==> src/rtl/ahbmtx_l1_in_stg.sv <==
// AHB matrix input stage: registers an address phase the output stage cannot take
// yet, and tracks which port owns the current slave data phase.
module ahbmtx_l1_in_stg (
  input  logic        HCLK,
  input  logic        HRESETn,
  input  logic        HSELS,
  input  logic [31:0] HADDRS,
  input  logic [31:0] HAUSERS,
  input  logic [1:0]  HTRANSS,
  input  logic        HWRITES,
  input  logic [2:0]  HSIZES,
  input  logic [2:0]  HBURSTS,
  input  logic [3:0]  HPROTS,
  input  logic [3:0]  HMASTERS,
  input  logic        HMASTLOCKS,
  input  logic        HREADYS,
  output logic        HREADYOUTS,
  output logic [1:0]  HRESPS,
  output logic        sel_ip,
  output logic [31:0] addr_ip,
  output logic [31:0] auser_ip,
  output logic [1:0]  trans_ip,
  output logic        write_ip,
  output logic [2:0]  size_ip,
  output logic [2:0]  burst_ip,
  output logic [3:0]  prot_ip,
  output logic [3:0]  master_ip,
  output logic        mastlock_ip,
  output logic        held_tran_ip,
  input  logic        active_ip,
  input  logic        readyout_ip,
  input  logic [1:0]  resp_ip
);

  logic        addr_valid;
  logic        accept;
  logic        capture;
  logic        issue;
  logic        hold_reg;
  logic        data_phase;

  logic        h_sel;
  logic [31:0] h_addr;
  logic [31:0] h_auser;
  logic [1:0]  h_trans;
  logic        h_write;
  logic [2:0]  h_size;
  logic [2:0]  h_burst;
  logic [3:0]  h_prot;
  logic [3:0]  h_master;
  logic        h_mastlock;

  assign addr_valid = HSELS & HTRANSS[1] & HREADYS;
  assign accept     = active_ip & readyout_ip;
  assign capture    = ~hold_reg & addr_valid & ~accept;
  // A transfer enters the data phase either from the holding regs or straight through.
  assign issue      = accept & (hold_reg | addr_valid);

  always_ff @(posedge HCLK or negedge HRESETn) begin
    if (!HRESETn) begin
      hold_reg   <= 1'b0;
      data_phase <= 1'b0;
    end else begin
      if (capture)
        hold_reg <= 1'b1;
      else if (hold_reg && accept)
        hold_reg <= 1'b0;

      if (issue)
        data_phase <= 1'b1;
      else if (readyout_ip)
        data_phase <= 1'b0;
    end
  end

  always_ff @(posedge HCLK or negedge HRESETn) begin
    if (!HRESETn) begin
      h_sel      <= 1'b0;
      h_addr     <= 32'h0;
      h_auser    <= 32'h0;
      h_trans    <= 2'b00;
      h_write    <= 1'b0;
      h_size     <= 3'b000;
      h_burst    <= 3'b000;
      h_prot     <= 4'h0;
      h_master   <= 4'h0;
      h_mastlock <= 1'b0;
    end else if (capture) begin
      h_sel      <= HSELS;
      h_addr     <= HADDRS;
      h_auser    <= HAUSERS;
      h_trans    <= HTRANSS;
      h_write    <= HWRITES;
      h_size     <= HSIZES;
      h_burst    <= HBURSTS;
      h_prot     <= HPROTS;
      h_master   <= HMASTERS;
      h_mastlock <= HMASTLOCKS;
    end
  end

  always_comb begin
    sel_ip      = HSELS;
    addr_ip     = HADDRS;
    auser_ip    = HAUSERS;
    trans_ip    = HREADYS ? HTRANSS : 2'b00;
    write_ip    = HWRITES;
    size_ip     = HSIZES;
    burst_ip    = HBURSTS;
    prot_ip     = HPROTS;
    master_ip   = HMASTERS;
    mastlock_ip = HMASTLOCKS;
    if (hold_reg) begin
      sel_ip      = h_sel;
      addr_ip     = h_addr;
      auser_ip    = h_auser;
      // Another port may have been granted in between, so a held SEQ restarts as NONSEQ.
      trans_ip    = (h_trans == 2'b11) ? 2'b10 : h_trans;
      write_ip    = h_write;
      size_ip     = h_size;
      burst_ip    = h_burst;
      prot_ip     = h_prot;
      master_ip   = h_master;
      mastlock_ip = h_mastlock;
    end
  end

  assign held_tran_ip = hold_reg | addr_valid;
  assign HREADYOUTS   = data_phase ? readyout_ip : ~hold_reg;
  assign HRESPS       = data_phase ? resp_ip : 2'b00;

endmodule

==> config.mk <==
export PLATFORM = asap7
export DESIGN_NAME = ahbmtx_l1_in_stg
export DESIGN_NICKNAME = d
export VERILOG_FILES = /design/src/rtl/ahbmtx_l1_in_stg.sv
export SDC_FILE = /design/constraint.sdc
export NUM_CORES = 1
export LEC_CHECK = 0
export BUFFER_PORTS_ARGS = -buffer_cell BUFx2_ASAP7_75t_R
export CORE_ASPECT_RATIO = 0.9
export CORE_MARGIN = 2
export CORE_UTILIZATION = 25
export CORNER = BC
export DETAILED_ROUTE_END_ITERATION = 10
export SLEW_MARGIN = 20
export SYNTH_ARGS = -nofsm -noshare
export SYNTH_HDL_FRONTEND = slang
export SYNTH_SLANG_ARGS = --single-unit
==> constraint.sdc <==
# times in ps, capacitances in fF
create_clock -name HCLK -period 339 [get_ports HCLK]
set_input_delay 50.85 -clock HCLK [delete_from_list [all_inputs] [get_ports HCLK]]
set_output_delay 50.85 -clock HCLK [all_outputs]
set_load 1 [all_outputs]
==> out/metrics.cfg, run 1 <==
[global_routing]
grt_pass1_vias=5357
grt_pass1_wl_mm=3.00
grt_overflow=0
grt_max_degree=137
grtUsageTotal_pct=5.16

[floorplan]
initial_core_util_pct=25.5
core_area_um2=295
die_h_um=20.4
die_width_um=22.3
io_pins=177
die_area_um2=456
fp-row-count=60

[place]
gp_congestion=0.532
placed_cells=903
port_buffers=176
placed_area_um2=90.0
dp_hpwl_mm=1.42

[finish]
fin_area_um2=92.9
fillers=1446
drive_gt1_share_pct=47.1
instances_no_fill=921
area_growth_pct=23.6
nNetsFinal=886
reg_top3=h_addr (32), h_auser (32)
n_antenna_cell=0

[sta]
max-slew-margin-rel_pct=34.6
fin_worst_skew_ps=3.36
finalWorstPathRequiredPeriod_ps=328
drv_slew=0
rsz0062_at_grt=no
finalSetupViolations=0
period_share_pct=96.6
fin_setup_tns_ps=0
worst_pin_slew_ps=209
finalHoldViolations=0
fmax_mhz=3050

[cts]
cts_root_buf=BUFx4
cts.sinks=85
hold_buffers=0
clk_latency_ps=49
clk_path_buf_depth=2
clkTransAtPathRegs_ps=20
tritoncts=done
ctsHtreeMaxLevel=3
numCtsBuffers=9

[setup_path]
crit_type=register to output pin
reg2reg_from=hold_reg$_DFFE_PN0P_
worstPathRequired_ps=288
critPathLaunch=hold_reg$_DFFE_PN0P_
cp-start-kind=register
path_max_fanout=51
worst_ep_arrival_time_ps=277
cp-end-kind=output pin

[logic_synthesis]
netlist.top_cell.by_area=DFFASRHQNx1
synth_cell_types=23
syn_area_um2=75.2
syn_avg_cell_area_um2=0.133
ys_top_cells_by_area=DFFASRHQNx1 43%, AND4x1 11%, AO21x2 11%
synth-seq-cells=85
synthCells=564
yosys_warnings=1
synth.top_cell.area_share_pct=42.9
ys_seq_area_share_pct=42.9

[pwr]
finalPower_mw=1.10
power_density_nw_per_um2=11800
vdd_drop_max_mv=2.22
p_leak_nw=47.1

[detailed_routing]
vias=5928
wl_m4_um=196
wl_m2_um=834
wirelength_mm=2.05
wl_m3_um=862
detail-route-antenna-nets=0
drc=0
post_drt_wl_per_cell_um=2.22
dr.pass1.iters=4
drt_iter0_drc=162
viasPerCell=6.44

[job]
cap_violations=0

[min_path]
worstHoldPathType=input port to register
worstHoldStart=readyout_ip

[status]
status=complete, no violations

[timing repair]
| action | in CTS | in global routing |
|---|---|---|
| setup buffers | 0 | 0 |
| resized for setup | 0 | 13 |
| endpoints found under the setup margin | 0 | 19 |
[cell usage after synthesis]
library cell / n
AND2x2: 85
NAND3x1: 1
NOR2x1: 3
TIEHIx1: 1
BUFx5: 2
AND3x4: 1
BUFx4f: 3
AND4x2: 1
DFFASRHQNx1: 85
INVx1: 84
BUFx2: 17
OAI22x1: 1
BUFx3: 9
AOI21x1: 1
BUFx6f: 8
AO21x2: 80
NAND2x2: 1
AO21x1: 83
NAND2x1: 2
BUFx4: 6
BUFx12f: 9
AO32x1: 1
AND4x1: 80
[metrics by stage]
step / util (%) / setup WS, ps / hold WS, ps
after detailed placement: 30.5 / 79.1 / 37.0
after CTS: 31.1 / 32.9 / 6.97
final: 31.5 / 11.4 / 10.1
after floorplan: - / 155 / 33.9
after global placement: 30.5 / 74.3 / 36.7
after global routing: 31.5 / 11.7 / 5.96
[cells in the final DEF (no fill, tap or decap), types with 2 or more instances in the layout]
master	n
AO21x2	80
BUFx3	8
DFFASRHQNx1	85
TIEHIx1	85
NOR2x1	3
BUFx2	176
AND2x4	13
AND2x2	72
INVx3	3
BUFx4	9
AO21x1	83
INVx1	83
BUFx8	3
NAND2x1	2
BUFx6f	5
AND4x1	80
[critical path, cell delays in order (launching register included)]
cell,delay [ps]
DFFASRHQNx1,50
BUFx6f,22
BUFx16f,35
AND2x2,33
AO21x1,15
BUFx2,14
[cell families (layout without fill, tap and decap cells)]
logic type,count (synthesis),in the layout,synth area share [%]
other cells,1,85,0.0582
compound gates,166,166,21.0
flops,85,85,42.9
simple gates,174,174,22.2
buf+inv,138,291,13.9
[worst paths after layout]
check                                          to  slack [ps]  cells after the start
max                                  master_ip[0]          11                      5
min                        data_phase$_DFFE_PN0P_          10                      2
max reg2reg                h_addr[14]$_DFFE_PN0P_          36                      5
min reg2reg                h_trans[1]$_DFFE_PN0P_          37                      1
max in group asynchronous  h_addr[18]$_DFFE_PN0P_         238                      2
min in group asynchronous  h_auser[2]$_DFFE_PN0P_          21                      1
[per-layer routing]
metal  vias up  part of all wire [%]  global-route usage (%)
M7           -                     0                       0
M6           0                     0                       0
M5           6                   7.4                    2.31
M4         110                   9.6                    2.50
M3         373                    42                    9.20
M2        3172                    41                    11.5
M1        2267                     -                       -
[layout make-up]
type / count / area [um2] / share of cell area (%)
clock inverter: 5 / 0.408 / 0.439
tie: 85 / 3.72 / 4.00
timing repair buffer: 191 / 14.8 / 15.9
multi-input combinational: 340 / 33.4 / 35.9
tap: 120 / 3.50 / 3.77
inverter: 84 / 3.69 / 3.97
clock buffer: 11 / 1.27 / 1.37
sequential: 85 / 32.2 / 34.7
[power breakdown]
group / internal, mW / leakage (nW) / switching, mW
registers: 0.402 / 9.52 / 0.0225
clock network: 0.0988 / 1.28 / 0.138
logic: 0.231 / 36.3 / 0.205
(Power assumes the default switching activity.)
==> run 2, diff against run 1 <==
- PLACE_DENSITY: default -> 0.48
==> run 2 against run 1 <==
Compared with the run above: first-iteration DRC count decreased by 6.2%; wire length increased by 3.3%; critical path type unchanged; flip-flop and latch count unchanged; sequential share of layout area increased by 0.48 points; combinational power decreased by 2%.
==> out/metrics.cfg, run 2 (synthesis results as in run 1) <==
[status]
status=complete, no violations

[sta]
finalWorstPathRequiredPeriod_ps=328  ; +0.786 ps
period_share_pct=96.9  ; +0.23 points
fin_setup_tns_ps=0  ; unchanged
drv_slew=0  ; unchanged
finalHoldViolations=0  ; unchanged
fin_worst_skew_ps=2.16  ; -1.20 ps
rsz0062_at_grt=no
finalSetupViolations=0  ; unchanged
fmax_mhz=3050  ; -0.24%
max-slew-margin-rel_pct=29.4  ; -5.2 points
worst_pin_slew_ps=226  ; +16.7 ps

[finish]
reg_top3=h_addr (32), h_auser (32)
fillers=1499  ; +3.7%
nNetsFinal=883  ; -0.34%
instances_no_fill=918  ; -0.33%
drive_gt1_share_pct=46.9  ; -0.20 points
seqCellArea_um2=32.2  ; unchanged
n_antenna_cell=0  ; unchanged
area_growth_pct=21.9
layout_common_cells=176 x BUFx2, 85 x AND2x2, 85 x DFFASRHQNx1, 85 x TIEHIx1
layout_commonest_cell=BUFx2
fin_util_pct=31.1  ; -0.43 points
fin_area_um2=91.6  ; -1.4%
multiInputGateArea_um2=32.6  ; -2.3%

[place]
placed_area_um2=89.8  ; -0.16%
placed_cells=902  ; -0.11%
dp_hpwl_mm=1.43  ; +0.93%
port_buffers=176  ; unchanged
gp_congestion=0.512  ; -3.7%

[pwr]
comb_power_share_pct=38.7  ; -1.0 points
p_seq_share_pct=38.6  ; about the same
power_density_nw_per_um2=12000  ; +1.8%
finalPower_mw=1.10  ; +0.39%
switchingPower_mw=0.364  ; -0.53%
p_leak_nw=45.0  ; -4.3%
swShare_pct=33.0  ; -0.31 points
internal_power_mw=0.739  ; +0.86%
vdd_drop_max_mv=2.38  ; +7.2%
power_frac_clock_pct=22.8  ; +1.2 points

[setup_path]
cp-end-kind=output pin
cp-start-kind=register
slowest_delay_ps=50  ; about the same
path_max_fanout=166  ; +230%
cp_cell_sequence=BUFx6f, AND2x2, AO21x1, BUFx2
timing.critical_path.buf_inv=2  ; -1
rrSetupSlack_ps=112  ; +76 ps
worstPathRequired_ps=288  ; about the same
crit_type=register to output pin
crit_family=buffers and inverters
critPathSlowestCell=DFFASRHQNx1
worst_ep_arrival_time_ps=277  ; about the same

[job]
cap_violations=0  ; unchanged

[floorplan]
die_width_um=22.3  ; unchanged
die_h_um=20.4  ; unchanged
fp-row-count=60  ; unchanged
io_pins=177  ; unchanged
die_area_um2=456  ; unchanged
core_area_um2=295  ; unchanged
initial_core_util_pct=25.5  ; unchanged

[global_routing]
grt_pass1_vias=5466  ; +2.0%
grt_pass1_wl_mm=3.18  ; +6.1%
grt_max_degree=167  ; +22%
grt_overflow=0  ; unchanged
grtUsageTotal_pct=5.50  ; +0.33 points

[min_path]
worstHoldPathType=input port to register

[detailed_routing]
vias=5970  ; +0.71%
dr.pass1.iters=4  ; unchanged
post_drt_wl_per_cell_um=2.30  ; +3.7%
drt_iter0_drc=152  ; -6.2%
wirelength_mm=2.12  ; +3.3%
viasPerCell=6.50  ; +1.0%
detail-route-antenna-nets=0  ; unchanged
drc=0  ; unchanged

[cts]
hold_buffers=0  ; unchanged
cts_root_buf=BUFx4
clk_latency_ps=48  ; about the same
tritoncts=done
numCtsBuffers=9  ; unchanged
ctsHtreeMaxLevel=3  ; unchanged
post_cts_resized=0  ; unchanged
clk_path_buf_depth=2  ; unchanged
clkTransAtPathRegs_ps=19  ; about the same
cts_setup_buffers=0  ; unchanged
cts.sinks=85  ; unchanged

## run 2: changes by cell type in the layout (fill, tap and decap cells not counted)
cell     change
AND2x2      +13
BUFx6f       -1
INVx5        +1
INVx3        -2
BUFx16f      -1
AND2x4      -13
## run 2: layer usage
layer / vias up / track usage (%) / wire, um
M2: 3234 / 12.1 / 868
M4: 114 / 2.81 / 203
M6: 0 / 0 / 0
M1: 2261 / - / -
M3: 359 / 10.1 / 908
M5: 2 / 2.06 / 134
M7: - / 0 / 0
## run 2: power groups by stage
stage                     Combinational [mW]  Sequential [mW]  Clock (mW)
after floorplan                        0.322            0.433           0
after global placement                 0.430            0.434           0
after detailed placement               0.429            0.434           0
after CTS                              0.431            0.425       0.262
after global routing                   0.453            0.428       0.273
final                                  0.426            0.425       0.251
## run 2: worst paths after layout
| kind | cells past startpoint | startpoint | endpoint |
|---|---|---|---|
| worst max-delay path | 4 | hold_reg$_DFFE_PN0P_ | burst_ip[1] |
| worst min-delay path | 2 | readyout_ip | data_phase$_DFFE_PN0P_ |
| worst max register to register | 3 | hold_reg$_DFFE_PN0P_ | h_prot[0]$_DFFE_PN0P_ |
| worst min register to register | 1 | h_trans[1]$_DFFE_PN0P_ | h_trans[1]$_DFFE_PN0P_ |
| max in group asynchronous | 2 | HRESETn | h_auser[19]$_DFFE_PN0P_ |
| min in group asynchronous | 1 | HRESETn | h_master[1]$_DFFE_PN0P_ |
## run 2: final cells by class
cell class | count | area share [%]
multi-input combinational | 340 | 35.6
sequential | 85 | 35.2
timing repair buffer | 188 | 15.4
tie | 85 | 4.06
inverter | 84 | 4.02
tap | 120 | 3.82
clock buffer | 12 | 1.57
clock inverter | 4 | 0.398
## run 2: stage by stage
stage | hold WS, ps | setup WS, ps
4_1_cts | 6.86 | 38.3
2_1_floorplan | 33.9 | 155
3_5_place_dp | 37.2 | 96.2
3_3_place_gp | 36.9 | 97.7
6_report | 9.88 | 10.7
5_1_grt | 5.47 | 14.6
## run 2: worst register-to-register path, stage delays in order, from the launching register on
cell	delay [ps]
DFFASRHQNx1	50
BUFx6f	48
AND4x1	103
AO21x2	13
==> run 3, diff against run 2 <==
--- a/constraint.sdc
+++ b/constraint.sdc
@@ -4,2 +4,2 @@
 set_output_delay 50.85 -clock HCLK [all_outputs]
-set_load 1 [all_outputs]
+set_load 5 [all_outputs]
==> run 3 against run 2 <==
Compared with the run above: wire length is 2.3% lower; first-iteration DRC count is 16% lower; via count is 1.8% lower; largest power group unchanged; largest cell class unchanged.
==> out/metrics.cfg, run 3 (synthesis results as in run 1) <==
[cts]
clkTransAtPathRegs_ps=18  ; about the same
cts_setup_buffers=0  ; unchanged
numCtsBuffers=9  ; unchanged
hold_buffers=0  ; unchanged
clk_path_buf_depth=2  ; unchanged
tritoncts=done
cts.sinks=85  ; unchanged
ctsHtreeMaxLevel=3  ; unchanged
post_cts_resized=0  ; unchanged
clk_latency_ps=47  ; about the same
cts_root_buf=BUFx4

[pwr]
power_frac_clock_pct=18.2  ; -4.6 points
vdd_drop_max_mv=2.18  ; -8.6%
finalPower_mw=1.14  ; +3.4%
p_seq_share_pct=37.4  ; -1.2 points
swShare_pct=37.9  ; +4.9 points
internal_power_mw=0.708  ; -4.2%
p_leak_nw=45.4  ; +0.91%
switchingPower_mw=0.432  ; +19%
power_density_nw_per_um2=12400  ; +3.1%
comb_power_share_pct=44.4  ; +5.7 points

[finish]
reg_top3=h_addr (32), h_auser (32)
multiInputGateArea_um2=32.6  ; unchanged
layout_commonest_cell=BUFx2
area_growth_pct=22.2
nNetsFinal=889  ; +0.68%
fin_util_pct=31.2  ; +0.069 points
layout_common_cells=178 x BUFx2, 85 x AND2x2, 85 x DFFASRHQNx1, 85 x TIEHIx1
n_antenna_cell=0  ; unchanged
drive_gt1_share_pct=47.2  ; +0.33 points
fillers=1492  ; -0.47%
seqCellArea_um2=32.2  ; unchanged

[min_path]
worstHoldPathType=input port to register

[sta]
max-slew-margin-rel_pct=45.8  ; +16 points
fin_setup_tns_ps=0  ; unchanged
drv_slew=0  ; unchanged
layout_setup_ws_ps=16.6  ; +5.93 ps
fin_worst_skew_ps=1.70  ; -0.462 ps
finalHoldViolations=0  ; unchanged
worst_pin_slew_ps=173  ; -52.6 ps
finalSetupViolations=0  ; unchanged
period_share_pct=95.1  ; -1.8 points
finalWorstPathRequiredPeriod_ps=322  ; -5.93 ps
rsz0062_at_grt=no
fmax_mhz=3100  ; +1.8%

[global_routing]
grtUsageTotal_pct=5.37  ; -0.13 points
grt_pass1_vias=5408  ; -1.1%
grt_max_degree=89  ; -47%
grt_overflow=0  ; unchanged
grt_pass1_wl_mm=3.12  ; -2.0%

[detailed_routing]
viasPerCell=6.35  ; -2.3%
drc=0  ; unchanged
dr.pass1.iters=4  ; unchanged
wirelength_mm=2.07  ; -2.3%
vias=5862  ; -1.8%
post_drt_wl_per_cell_um=2.24  ; -2.8%
detail-route-antenna-nets=0  ; unchanged
drt_iter0_drc=127  ; -16%

[setup_path]
cp-end-kind=output pin
crit_type=register to output pin
worst_ep_arrival_time_ps=272  ; -6 ps
path_max_fanout=88  ; -47%
cp-start-kind=register
worstPathRequired_ps=288  ; about the same

[floorplan]
die_width_um=22.3  ; unchanged
die_h_um=20.4  ; unchanged
initial_core_util_pct=25.5  ; unchanged
die_area_um2=456  ; unchanged
fp-row-count=60  ; unchanged
io_pins=177  ; unchanged
core_area_um2=295  ; unchanged

[place]
port_buffers=176  ; unchanged
dp_hpwl_mm=1.46  ; +2.2%
post-place-ws_ps=92.6  ; -3.60 ps
gp_congestion=0.517  ; +0.94%

[job]
cap_violations=0  ; unchanged

[status]
status=complete, no violations

run 3: changes by cell type in the layout (fill, tap and decap cells not counted):
cell	delta
BUFx3	+4
INVx3	+2
BUFx8	-3
BUFx6f	+2
BUFx2	+2
INVx5	-2
run 3: layout make-up:
type	instances	area share (%)
Multi-Input combinational cell	340	35.5
Clock buffer	11	1.16
Inverter	84	4.02
Clock inverter	4	0.333
Sequential cell	85	35.1
Tie cell	85	4.05
Tap cell	120	3.81
Timing Repair Buffer	194	16.1
run 3: path summary, 6_finish.rpt:
path                       depth (start not counted)              startpoint  slack [ps]                 endpoint
max                                                5    hold_reg$_DFFE_PN0P_          17               prot_ip[3]
min                                                2             readyout_ip          12   data_phase$_DFFE_PN0P_
max reg2reg                                        4    hold_reg$_DFFE_PN0P_         123    h_addr[9]$_DFFE_PN0P_
min reg2reg                                        1  h_trans[1]$_DFFE_PN0P_          37   h_trans[1]$_DFFE_PN0P_
max in group asynchronous                          2                 HRESETn         226   h_auser[5]$_DFFE_PN0P_
min in group asynchronous                          1                 HRESETn          21  h_master[0]$_DFFE_PN0P_
run 3: stage by stage:
| step | instances | instance area, um2 | hold slack (ps) |
|---|---|---|---|
| 6_report | 923 | 91.9 | 12.3 |
| 5_1_grt | 923 | 91.9 | 9.12 |
| 4_1_cts | 923 | 91.9 | 9.57 |
| 3_5_place_dp | 908 | 90.5 | 37.6 |
| 3_3_place_gp | 908 | 90.5 | 37.2 |
| 2_1_floorplan | 648 | 78.8 | 33.9 |
run 3: layer usage:
metal	wire length, um	global-route usage (%)	part of all wire, %
M2	863	12.2	42
M6	0	0	0
M3	869	9.47	42
M7	0	0	0
M5	133	2.04	6.4
M4	199	2.79	9.6
run 3: power by group through the flow:
stage / Clock, mW / Sequential (mW) / Combinational (mW)
2_1_floorplan: 0 / 0.433 / 0.405
3_3_place_gp: 0 / 0.434 / 0.511
3_5_place_dp: 0 / 0.435 / 0.509
4_1_cts: 0.216 / 0.426 / 0.511
5_1_grt: 0.225 / 0.429 / 0.531
6_report: 0.208 / 0.426 / 0.506
run 3: worst max-delay path, stage by stage, from the launching register on:
cell         delay, ps
DFFASRHQNx1         50
BUFx6f              25
BUFx6f              40
AND2x2              26
AO21x1              16
BUFx2               20
